[src/rtl/bus_arbiter_rr.sv]
// bus_arbiter_rr: N-master round-robin/fixed-priority bus arbiter with serial slave-address capture.
// Optional BUSY watchdog enabled by defining ARB_TIMEOUT_EN.
module bus_arbiter_rr #(
  parameter int NUM_MASTERS = 4,
  parameter int SLAVE_ADDR_W = 2,
  parameter int PRIORITY_MODE = 0,
  parameter int TIMEOUT_CYCLES = 255,
  localparam int GW = $clog2(NUM_MASTERS + 1)
) (
  input  logic                    sys_clk,
  input  logic                    sys_rst,
  input  logic [NUM_MASTERS-1:0]  m_request,
  input  logic [NUM_MASTERS-1:0]  m_slave_sel,
  input  logic                    trans_done,
  output logic [NUM_MASTERS-1:0]  m_grant,
  output logic [GW-1:0]           bus_grant,
  output logic [SLAVE_ADDR_W-1:0] slave_sel,
  output logic                    arbiter_busy,
  output logic                    bus_busy,
  output logic                    timeout
);
  localparam int IW = $clog2(NUM_MASTERS);
  localparam int CW = (SLAVE_ADDR_W > 1) ? $clog2(SLAVE_ADDR_W) : 1;

  if (NUM_MASTERS < 2 || NUM_MASTERS > 8 || SLAVE_ADDR_W < 1 || SLAVE_ADDR_W > 4 ||
      PRIORITY_MODE < 0 || PRIORITY_MODE > 1 || TIMEOUT_CYCLES < 1 || TIMEOUT_CYCLES > 65535) begin : g_bad_params
    $error("bus_arbiter_rr: parameter out of range");
  end

  typedef enum logic [1:0] {IDLE, ADDR, BUSY} state_t;

  state_t                  state_q, state_d;
  logic [IW-1:0]           win_q, win_d, last_q, last_d, w, gi;
  logic [CW-1:0]           cnt_q, cnt_d;
  logic [SLAVE_ADDR_W-1:0] addr_q, addr_d, ssel_q, ssel_d, ga;
  logic [NUM_MASTERS-1:0]  grant_q, grant_d;
  logic [GW-1:0]           bgrant_q, bgrant_d;
  logic                    abusy_q, abusy_d, bbusy_q, bbusy_d, timeout_q, timeout_d, issue, rel;
`ifdef ARB_TIMEOUT_EN
  logic [15:0]             tcnt_q, tcnt_d;
`endif

  // Descending scan so the last hit is the highest-priority candidate.
  always_comb begin
    w = '0;
    for (int k = NUM_MASTERS; k >= 1; k--) begin
      int idx;
      idx = (PRIORITY_MODE != 0) ? k - 1 : (int'(last_q) + k) % NUM_MASTERS;
      if (m_request[idx[IW-1:0]]) w = idx[IW-1:0];
    end
  end

  always_comb begin
    state_d = state_q;
    win_d = win_q;
    cnt_d = cnt_q;
    addr_d = addr_q;
    last_d = last_q;
    grant_d = grant_q;
    bgrant_d = bgrant_q;
    ssel_d = ssel_q;
    abusy_d = abusy_q;
    bbusy_d = bbusy_q;
    timeout_d = 1'b0;
`ifdef ARB_TIMEOUT_EN
    tcnt_d = tcnt_q;
`endif
    issue = 1'b0;
    rel = 1'b0;
    gi = win_q;
    ga = addr_q;
    case (state_q)
      IDLE: if (|m_request) begin
        gi = w;
        win_d = w;
        ga = '0;
        ga[0] = m_slave_sel[w];
        addr_d = ga;
        issue = SLAVE_ADDR_W == 1;
        abusy_d = SLAVE_ADDR_W != 1;
        cnt_d = CW'(1);
        state_d = ADDR;
      end
      ADDR: if (!m_request[win_q]) begin
        state_d = IDLE;
        abusy_d = 1'b0;
        addr_d = '0;
        cnt_d = '0;
      end else begin
        ga[cnt_q] = m_slave_sel[win_q];
        addr_d = ga;
        cnt_d = cnt_q + 1'b1;
        issue = cnt_q == CW'(SLAVE_ADDR_W - 1);
      end
      BUSY: begin
        rel = trans_done;
`ifdef ARB_TIMEOUT_EN
        tcnt_d = tcnt_q + 16'd1;
        if (!trans_done && tcnt_q == 16'(TIMEOUT_CYCLES - 1)) begin
          rel = 1'b1;
          timeout_d = 1'b1;
        end
`endif
      end
      default: state_d = IDLE;
    endcase
    if (issue) begin
      grant_d = NUM_MASTERS'(1) << gi;
      bgrant_d = GW'(gi) + GW'(1);
      ssel_d = ga;
      abusy_d = 1'b0;
      bbusy_d = 1'b1;
      last_d = gi;
      cnt_d = '0;
      state_d = BUSY;
`ifdef ARB_TIMEOUT_EN
      tcnt_d = '0;
`endif
    end
    if (rel) begin
      grant_d = '0;
      bgrant_d = '0;
      bbusy_d = 1'b0;
      state_d = IDLE;
    end
  end

  always_ff @(posedge sys_clk or posedge sys_rst) begin
    if (sys_rst) begin
      state_q <= IDLE;
      win_q <= '0;
      cnt_q <= '0;
      addr_q <= '0;
      last_q <= IW'(NUM_MASTERS - 1);
      grant_q <= '0;
      bgrant_q <= '0;
      ssel_q <= '0;
      abusy_q <= 1'b0;
      bbusy_q <= 1'b0;
      timeout_q <= 1'b0;
`ifdef ARB_TIMEOUT_EN
      tcnt_q <= '0;
`endif
    end else begin
      state_q <= state_d;
      win_q <= win_d;
      cnt_q <= cnt_d;
      addr_q <= addr_d;
      last_q <= last_d;
      grant_q <= grant_d;
      bgrant_q <= bgrant_d;
      ssel_q <= ssel_d;
      abusy_q <= abusy_d;
      bbusy_q <= bbusy_d;
      timeout_q <= timeout_d;
`ifdef ARB_TIMEOUT_EN
      tcnt_q <= tcnt_d;
`endif
    end
  end

  assign m_grant = grant_q;
  assign bus_grant = bgrant_q;
  assign slave_sel = ssel_q;
  assign arbiter_busy = abusy_q;
  assign bus_busy = bbusy_q;
  assign timeout = timeout_q;
endmodule
[config.mk]
export PLATFORM = asap7
export DESIGN_NAME = bus_arbiter_rr
export DESIGN_NICKNAME = d
export VERILOG_FILES = /design/src/rtl/bus_arbiter_rr.sv
export SDC_FILE = /design/constraint.sdc
export NUM_CORES = 1
export LEC_CHECK = 0
export BUFFER_PORTS_ARGS = -buffer_cell BUFx3_ASAP7_75t_R
export CAP_MARGIN = 20
export CORE_MARGIN = 1.5
export CORE_UTILIZATION = 50
export CORNER = TC
export DETAILED_ROUTE_END_ITERATION = 6
export PLACE_DENSITY_LB_ADDON = 0.15
export SETUP_SLACK_MARGIN = 40.0
export SYNTH_ARGS = -nofsm -noshare
export SYNTH_HDL_FRONTEND = slang
export SYNTH_SLANG_ARGS = --single-unit
[constraint.sdc]
# times in ps, capacitances in fF
create_clock -name sys_clk -period 290 [get_ports sys_clk]
set_input_delay 14.5 -clock sys_clk [delete_from_list [all_inputs] [get_ports sys_clk]]
set_output_delay 14.5 -clock sys_clk [all_outputs]
set_load 2 [all_outputs]
==> impl_metrics.yaml, run 1 <==
setup_path:
  worstSetupPathType: "flip-flop to flip-flop"
  cp_max_fo: 8
  cp_data_arrival_time_ps: 320
  start_kind: "flip-flop"
  cp.required_ps: 332
  end_kind: "flip-flop"
pwr:
  cellPowerDensity_nw_per_um2: 21500
  ir_drop_uv: 11800
  internal_power_uw: 283
  sw_frac_of_total_pct: 39.3
  pwr-share-seq_pct: 31.3
  p_sw_uw: 183
  p_leak_nw: 16.1
  clkPwrFrac_pct: 9.8
  combPwrFrac_pct: 58.9
die:
  die_y_um: 8.68
  rows: 20
  die-area_um2: 75.3
  pin_count: 23
  start_util_pct: 53.1
  die_w_um: 8.68
  design.core.area_um2: 30.3
cts:
  clk_latency_ps: 46
  clkSinkCount: 18
  cts.path.max_buffers: 2
  root_buffer: "BUFx2"
  cts.clk_slew.worst_paths_ps: 34
  htreeDepth: 1
  cts_tree: "built"
  cts_buffers: 3
drt:
  wl_m2_um: 111
  via_count: 1278
  vias_per_cell: 5.86
  drc: 0
  first_iter_violations: 16
  dr_wl_m3_um: 175
  wl_um: 324
  drtAntennaViolNets: 0
  wl_per_cell_um: 1.49
  drtPass1Iterations: 2
  wl_m4_um: 23
global_routing:
  grt_usage_pct: 5.53
  grt_pass1_wl_um: 566
  overflow: 0
  grt_pass1_vias: 1264
  grt_max_degree: 19
logic_synthesis:
  synthAdderAreaFrac_pct: 0
  synth_cell_type_count: 31
  yosysTopAreaCell: "DFFASRHQNx1"
  synthSimpleGateAreaFrac_pct: 26.2
  synth-compound-area-share_pct: 22.3
  synth_comb_area_leader: "simple AND/OR/NAND/NOR gates"
  yosys-top-cells-area: "DFFASRHQNx1, INVx1, NAND2x1"
  yosys_warnings: 1
  synthCells: 122
  seq_area_frac_synth_pct: 42.4
  ys_ff_latch: 18
  synthXorXnorAreaFrac_pct: 0
  synth_top_area_share_pct: 42.4
  synth_area_per_cell_um2: 0.132
  netlist_area_um2: 16.1
place:
  gp_congestion: 0.493
  io_buffers: 21
  dp_hpwl_um: 252
outcome:
  status: "finished, violations left"
  violations: "hold timing"
final_layout:
  n_antenna_cell: 0
  final_nets: 190
  syn_to_final_growth_pct: 34.7
  drive_gt1_share_pct: 41.0
  fillCellCount: 162
timing:
  slew_headroom_pct: 76.5
  fin_worst_skew_ps: 4.62
  final_max_slew_viol_count: 0
  fmax_mhz: 3600
  tns_ps: 0
  hold-worst-slack_ps: -0.0244
  rsz0062_at_grt: "yes"
  fin_crit_ps: 278
  setup_viol: 0
  worst_pin_slew_ps: 75.1
  post-route-period-util_pct: 95.9
  hold_viol: 1
worst_hold_path:
  hold_path_class: "primary input to flip-flop"
run:
  maxCapViolCount: 0
state kept, by name, summed over array words and instances, names as in the netlist:
signal	cells
last_q	2
arbiter_busy	1
slave_sel	2
m_grant	4
addr_q	1
win_q	2
state_q	2
bus_busy	1
cnt_q	1
bus_grant	2
timing repair:
action	CTS	global route
resized for setup	5	0
setup buffers	9	0
hold buffers	2	0
endpoints found under the hold margin	19	0
pin swaps	12	0
setup endpoints to repair	15	16
cell usage after synthesis:
library cell / count
AND2x2: 9
AND3x1: 8
AND4x1: 2
AO21x1: 5
AO21x2: 1
AO221x1: 2
AO22x1: 1
AO32x1: 1
AOI211x1: 2
AOI21x1: 2
AOI221x1: 1
BUFx2: 2
BUFx6f: 1
DFFASRHQNx1: 18
INVx1: 22
INVx2: 1
INVx4: 1
NAND2x1: 10
NAND3x2: 1
NOR2x1: 1
OA211x2: 3
OA21x2: 6
OA22x2: 1
OAI21x1: 4
OAI22x1: 1
OR2x2: 5
OR3x1: 7
OR4x1: 1
OR4x2: 1
TIEHIx1: 1
TIELOx1: 1
logic make-up after synthesis:
| kind of cell | Yosys count |
|---|---|
| other | 2 |
| and+or+nand+nor | 45 |
| buffers and inverters | 27 |
| DFF | 18 |
| AOI/OAI and AO/OA | 30 |
power by group through the flow:
stage               Combinational, mW  Sequential, mW  Clock [mW]
finish                          0.275           0.146      0.0459
global placement                0.238           0.147           0
CTS                             0.274           0.146      0.0461
floorplan                       0.185           0.147           0
global route                    0.288           0.149      0.0482
detailed placement              0.240           0.148           0
metrics by stage:
stage               util [%]  area (um2)  cells  worst slack [ps]  total power [mW]
floorplan                  -        16.9    139              9.70             0.332
global placement        66.3        20.1    203              18.2             0.384
detailed placement      66.3        20.1    203              11.2             0.388
CTS                     71.5        21.7    218              17.9             0.466
global route            71.5        21.7    218              5.47             0.485
finish                  71.5        21.7    218              11.9             0.467
final timing paths:
path                            slack [ps]           end  cells after the start          from
max in group asynchronous              246     last_q[1]                      4       sys_rst
worst min-delay path                 -0.02    state_q[1]                      4    trans_done
worst max register to register          12  bus_grant[1]                      6      win_q[0]
worst min register to register          54  slave_sel[0]                      1  slave_sel[0]
worst max-delay path                    12  bus_grant[1]                      6      win_q[0]
min in group asynchronous                2  arbiter_busy                      4       sys_rst
cell type report:
class / instances / area (um2) / area share (%)
clock buffers: 4 / 0.394 / 1.81
multi-input cells: 75 / 8.02 / 37.0
repair buffers: 38 / 3.35 / 15.5
tie cells: 19 / 0.831 / 3.83
inverters: 24 / 1.11 / 5.11
well taps: 40 / 1.17 / 5.38
flip-flops and latches: 18 / 6.82 / 31.5
layer usage:
layer / part of all wire [%] / track usage (%)
M7: 0 / 0
M6: 0 / 0
M5: 4.3 / 1.89
M4: 7.1 / 1.28
M3: 54 / 12.2
M2: 34 / 11.3
layout by cell type, fill, tap and decap left out, types with 2 or more instances in the layout:
cell / count
NAND2x1: 10
AND3x1: 8
OAI21x1: 4
AND2x2: 8
AOI21x1: 2
TIEHIx1: 18
OR3x1: 7
OA211x2: 3
AOI211x1: 2
BUFx2: 5
BUFx3: 35
INVx1: 22
DFFASRHQNx1: 18
OA21x2: 6
OR2x2: 4
AND4x1: 2
AO21x1: 5
critical path: stages, from the launching register on:
cell	delay [ps]
DFFASRHQNx1	80
NAND2x1	13
OA211x2	36
OR4x2	58
OR2x6	37
AND3x1	20
OR3x1	28
(Power assumes the default switching activity.)
==> run 2, diff against run 1 <==
--- a/config.mk
+++ b/config.mk
@@ -5,10 +5,11 @@
 export SDC_FILE = /design/constraint.sdc
 export NUM_CORES = 1
 export LEC_CHECK = 0
+export ABC_AREA = 1
 export BUFFER_PORTS_ARGS = -buffer_cell BUFx3_ASAP7_75t_R
 export CAP_MARGIN = 20
 export CORE_MARGIN = 1.5
-export CORE_UTILIZATION = 50
+export CORE_UTILIZATION = 51
 export CORNER = TC
 export DETAILED_ROUTE_END_ITERATION = 6
 export PLACE_DENSITY_LB_ADDON = 0.15
==> impl_metrics.yaml, run 2 <==
final_layout:
  mostFrequentLayoutCells: "BUFx3, INVx1, DFFASRHQNx1, TIEHIx1, AO21x1"
  fillCellCount: 222
  n_antenna_cell: 0
  largest_reg_flops: 4
  final_common_cell: "BUFx3"
  finish.utilization_pct: 70.1
  finalNonFillerCells: 258
  design_area_um2: 25.4
  syn_to_final_growth_pct: 33.1
  drive_gt1_share_pct: 35.0
  final_nets: 226
timing:
  fmax_mhz: 3280
  hold_viol: 0
  fin_crit_ps: 305
  worst_pin_slew_ps: 73.0
  final_max_slew_viol_count: 0
  slew_headroom_pct: 77.2
  hold-worst-slack_ps: 2.96
  rsz0062_at_grt: "yes"
  setup_viol: 8
  fin_worst_skew_ps: 3.84
  fin_ws_ps: -15.2
  post-route-period-util_pct: 105
cts:
  clk_latency_ps: 45
  root_buffer: "BUFx2"
  htreeDepth: 1
  cts_tree: "built"
  cts_buffers: 3
  cts.clk_slew.worst_paths_ps: 31
  cts.path.max_buffers: 2
  clkSinkCount: 18
logic_synthesis:
  yosys-top-cells-area: "DFFASRHQNx1, OAI21x1, AO21x1"
  synth_area_per_cell_um2: 0.126
  synthArstFlopShare_pct: 100
  netlist_area_um2: 19.1
  synthCells: 151
  synthTopCellsByCount: "INVx1, DFFASRHQNx1, AO21x1, NOR2x1, OAI21x1"
  ys_ff_latch: 18
  synth_top_area_share_pct: 35.8
  synth.most_common_cell: "INVx1"
  yosys_warnings: 1
  seq_area_frac_synth_pct: 35.8
  synth_cell_type_count: 29
  yosysTopAreaCell: "DFFASRHQNx1"
  synth_flop_cell: "DFFASRHQNx1"
die:
  start_util_pct: 52.7
  die_y_um: 9.12
  die_w_um: 9.12
  die-area_um2: 83.1
  pin_count: 23
  design.core.area_um2: 36.2
  rows: 22
global_routing:
  grt_pass1_wl_um: 605
  grt_max_degree: 19
  grt_usage_pct: 5.74
  overflow: 0
  grt_pass1_vias: 1385
pwr:
  p_sw_uw: 320
  ir_drop_uv: 7170
  p_leak_nw: 18.8
  combPwrFrac_pct: 72.9
  clkPwrFrac_pct: 6.3
  internal_power_uw: 384
  cellPowerDensity_nw_per_um2: 27700
  sw_frac_of_total_pct: 45.5
  pwr-share-seq_pct: 20.8
  p_total_uw: 704
worst_hold_path:
  hold_path_class: "primary input to flip-flop"
setup_path:
  cp_max_fo: 5
  start_kind: "flip-flop"
  cp_data_arrival_time_ps: 334
  cp.required_ps: 319
  worstSetupPathType: "flip-flop to flip-flop"
  end_kind: "flip-flop"
drt:
  vias_per_cell: 5.61
  first_iter_violations: 11
  drtAntennaViolNets: 0
  wl_per_cell_um: 1.36
  drc: 0
  wl_um: 352
  drtPass1Iterations: 2
  via_count: 1447
place:
  post_dp_cell_area_um2: 24.5
  io_buffers: 21
  gp_congestion: 0.519
  dp.cells: 250
  dp_hpwl_um: 301
run:
  maxCapViolCount: 0
outcome:
  violations: "setup timing"
  status: "finished, violations left"
[run 2: metrics by stage]
| stage | TNS, ps | setup slack (ps) |
|---|---|---|
| 3_5_place_dp | -71.2 | -12.3 |
| 3_3_place_gp | -44.2 | -8.37 |
| 5_1_grt | -179 | -28.0 |
| 2_1_floorplan | -53.6 | -11.2 |
| 6_report | -63.5 | -15.2 |
| 4_1_cts | -75.0 | -17.0 |
[run 2: cell type report]
| type | instances | area (um2) | share of cell area (%) |
|---|---|---|---|
| multi-input combinational | 94 | 10.4 | 40.8 |
| tap | 44 | 1.28 | 5.05 |
| tie | 19 | 0.831 | 3.27 |
| timing repair buffer | 47 | 4.26 | 16.8 |
| clock buffer | 4 | 0.394 | 1.55 |
| inverter | 32 | 1.44 | 5.68 |
| sequential | 18 | 6.82 | 26.9 |
[run 2: final timing paths]
check                                    start      endpoint  slack [ps]  depth (start not counted)
worst max register to register       last_q[0]  bus_grant[1]         -15                         11
max in group asynchronous              sys_rst     last_q[0]         244                          4
worst min register to register    bus_grant[0]  bus_grant[0]          56                          1
worst max-delay path                 last_q[0]  bus_grant[1]         -15                         11
worst min-delay path            m_slave_sel[0]     addr_q[0]           3                          5
min in group asynchronous              sys_rst    m_grant[2]           4                          4
[run 2: per-layer routing]
metal / up-vias / wire length, um / track usage, %
M5: 0 / 9 / 1.75
M1: 580 / - / -
M4: 16 / 29 / 2.04
M7: - / 0 / 0
M6: 0 / 0 / 0
M3: 62 / 182 / 11.8
M2: 789 / 131 / 12.3
[run 2: power groups by stage]
stage                     sequential [mW]  combinational, mW  clock, mW
final                               0.146              0.513     0.0443
after global routing                0.149              0.537     0.0475
after CTS                           0.146              0.517     0.0449
after detailed placement            0.152              0.496          0
after global placement              0.150              0.490          0
after floorplan                     0.150              0.362          0
[run 2: kinds of logic after synthesis]
logic type / share of synthesized area (%)
other: 0.458
and+or+nand+nor: 23.1
buffers and inverters: 10.7
DFF: 35.8
AOI/OAI and AO/OA: 28.1
xor gates and xnor gates: 1.83
[run 2: critical path, cell delays in order (launching register included)]
cell         delay (ps)
DFFASRHQNx1          72
BUFx6f               26
XOR2x1               28
OAI21x1              23
NAND2x2              19
NAND2x1              15
AOI21x1              18
OAI21x1              14
AND2x4               31
NOR2x2               15
AOI21x1              15
NAND2x2              12
[run 2: timing repair]
item                                    in CTS  in global routing
hold buffers                                 1                  0
setup buffers                                2                  0
gates cloned                                 1                  0
pin swaps                                    4                  5
endpoints found under the setup margin      14                 14
endpoints found under the hold margin       18                  0
gates resized for setup                      3                  0
==> run 3, diff against run 2 <==
--- a/config.mk
+++ b/config.mk
@@ -9,7 +9,7 @@
 export BUFFER_PORTS_ARGS = -buffer_cell BUFx3_ASAP7_75t_R
 export CAP_MARGIN = 20
 export CORE_MARGIN = 1.5
-export CORE_UTILIZATION = 51
+export CORE_UTILIZATION = 50
 export CORNER = TC
 export DETAILED_ROUTE_END_ITERATION = 6
 export PLACE_DENSITY_LB_ADDON = 0.15
==> impl_metrics.yaml, run 3 (synthesized netlist as in run 2, its figures left out) <==
global_routing:
  grt_max_degree: 19
  grt_usage_pct: 5.88
  overflow: 0
  grt_pass1_wl_um: 656
  grt_pass1_vias: 1444
setup_path:
  worstSetupPathType: "flip-flop to flip-flop"
  reg2reg_depth: 11
  cp.required_ps: 335
  start_kind: "flip-flop"
  cp_max_fo: 4
  end_kind: "flip-flop"
  cp_data_arrival_time_ps: 347
timing:
  fin_crit_ps: 302
  rsz0062_at_grt: "yes"
  setup_viol: 8
  worst_pin_slew_ps: 157
  fin_worst_skew_ps: 4.76
  post-route-period-util_pct: 104
  fin_ws_ps: -11.8
  fmax_mhz: 3310
  hold_viol: 0
  slew_headroom_pct: 51.0
  final_max_slew_viol_count: 0
pwr:
  internal_power_uw: 401
  combPwrFrac_pct: 73.4
  sw_frac_of_total_pct: 45.2
  clkPwrFrac_pct: 6.2
  p_total_uw: 731
  p_sw_uw: 330
  p_leak_nw: 20.1
  cellPowerDensity_nw_per_um2: 27800
  ir_drop_uv: 7210
  pwr-share-seq_pct: 20.4
die:
  die-area_um2: 84.2
  design.core.area_um2: 36.6
  die_y_um: 9.18
  die_w_um: 9.18
  pin_count: 23
  rows: 22
  start_util_pct: 52.2
cts:
  cts.path.max_buffers: 2
  clkSinkCount: 18
  cts_buffers: 3
  htreeDepth: 1
  cts.clk_slew.worst_paths_ps: 33
  cts_tree: "built"
  clk_latency_ps: 46
  root_buffer: "BUFx2"
drt:
  wl_m4_um: 30
  wl_m2_um: 140
  vias_per_cell: 5.67
  drtPass1Iterations: 2
  dr_wl_m3_um: 203
  via_count: 1520
  wl_um: 384
  drtAntennaViolNets: 0
  wl_per_cell_um: 1.43
  drc: 0
  first_iter_violations: 33
final_layout:
  largest_reg_flops: 4
  final_common_cell: "BUFx3"
  finalNonFillerCells: 268
  design_area_um2: 26.3
  drive_gt1_share_pct: 39.3
  syn_to_final_growth_pct: 38.0
  mostFrequentLayoutCells: "BUFx3, INVx1, DFFASRHQNx1, TIEHIx1, AO21x1"
  n_antenna_cell: 0
  final_nets: 236
worst_hold_path:
  hold_path_class: "primary input to async pin"
run:
  maxCapViolCount: 0
place:
  place_worst_setup_slack_ps: -22.1
  dp_hpwl_um: 318
  post_dp_cell_area_um2: 24.8
  io_buffers: 21
  gp_congestion: 0.499
  dp.cells: 254
outcome:
  status: "finished, violations left"
  violations: "setup timing"
[run 3: changes by cell type in the layout (fill, tap and decap cells not counted), sizes merged]
cell and change:
BUF +10
[run 3: cell type report]
class	count	area [um2]
inverters	32	1.49
flip-flops and latches	18	6.82
repair buffers	57	5.09
tie cells	19	0.831
well taps	44	1.28
clock buffers	4	0.394
fillers	204	10.2
multi-input cells	94	10.4
[run 3: repair_timing]
item	4_1_cts	5_1_grt
endpoints found under the hold margin	1	3
cloned	1	0
setup buffers	3	1
setup endpoints to repair	14	12
gates resized for setup	8	2
pin swaps	11	5
hold buffers	4	1
[run 3: power groups by stage]
| stage | clock network, mW | registers, mW | logic, mW |
|---|---|---|---|
| detailed placement | 0 | 0.151 | 0.513 |
| CTS | 0.0457 | 0.149 | 0.534 |
| global route | 0.0487 | 0.151 | 0.562 |
| floorplan | 0 | 0.150 | 0.362 |
| finish | 0.0453 | 0.149 | 0.537 |
| global placement | 0 | 0.150 | 0.506 |
[run 3: worst paths after layout]
kind                                     start           end  slack (ps)
worst min-delay path                   sys_rst  slave_sel[1]          14
worst min register to register    bus_grant[0]  bus_grant[0]          56
max in group asynchronous              sys_rst     last_q[1]         203
worst max register to register       last_q[1]  bus_grant[1]         -12
min in group sys_clk            m_slave_sel[2]     addr_q[0]          16
worst max-delay path                 last_q[1]  bus_grant[1]         -12
[run 3: metal layers]
metal | track usage, % | part of all wire (%)
M7 | 0 | 0
M2 | 12.4 | 36
M5 | 1.87 | 2.9
M6 | 0 | 0
M3 | 12.5 | 53
M4 | 1.57 | 7.8
[run 3: stage by stage]
| stage | util, % | hold slack, ps | TNS [ps] |
|---|---|---|---|
| after floorplan | - | 30.6 | -53.6 |
| after global placement | 67.8 | 52.8 | -62.5 |
| after detailed placement | 67.8 | 55.0 | -134 |
| after CTS | 71.4 | 0.258 | -32.4 |
| after global routing | 72.0 | 15.0 | -139 |
| final | 72.0 | 13.9 | -63.4 |
[run 3: critical path, cell delays in order, from the launching register on]
cell and delay (ps):
DFFASRHQNx1 86, INVx2 24, OAI21x1 15, NOR2x1 19, NOR2x1 22, NAND2x1 23, AOI21x1 19, OAI21x1 17
AND2x4 29, NOR2x2 14, AOI21x1 21, NAND2x2 10
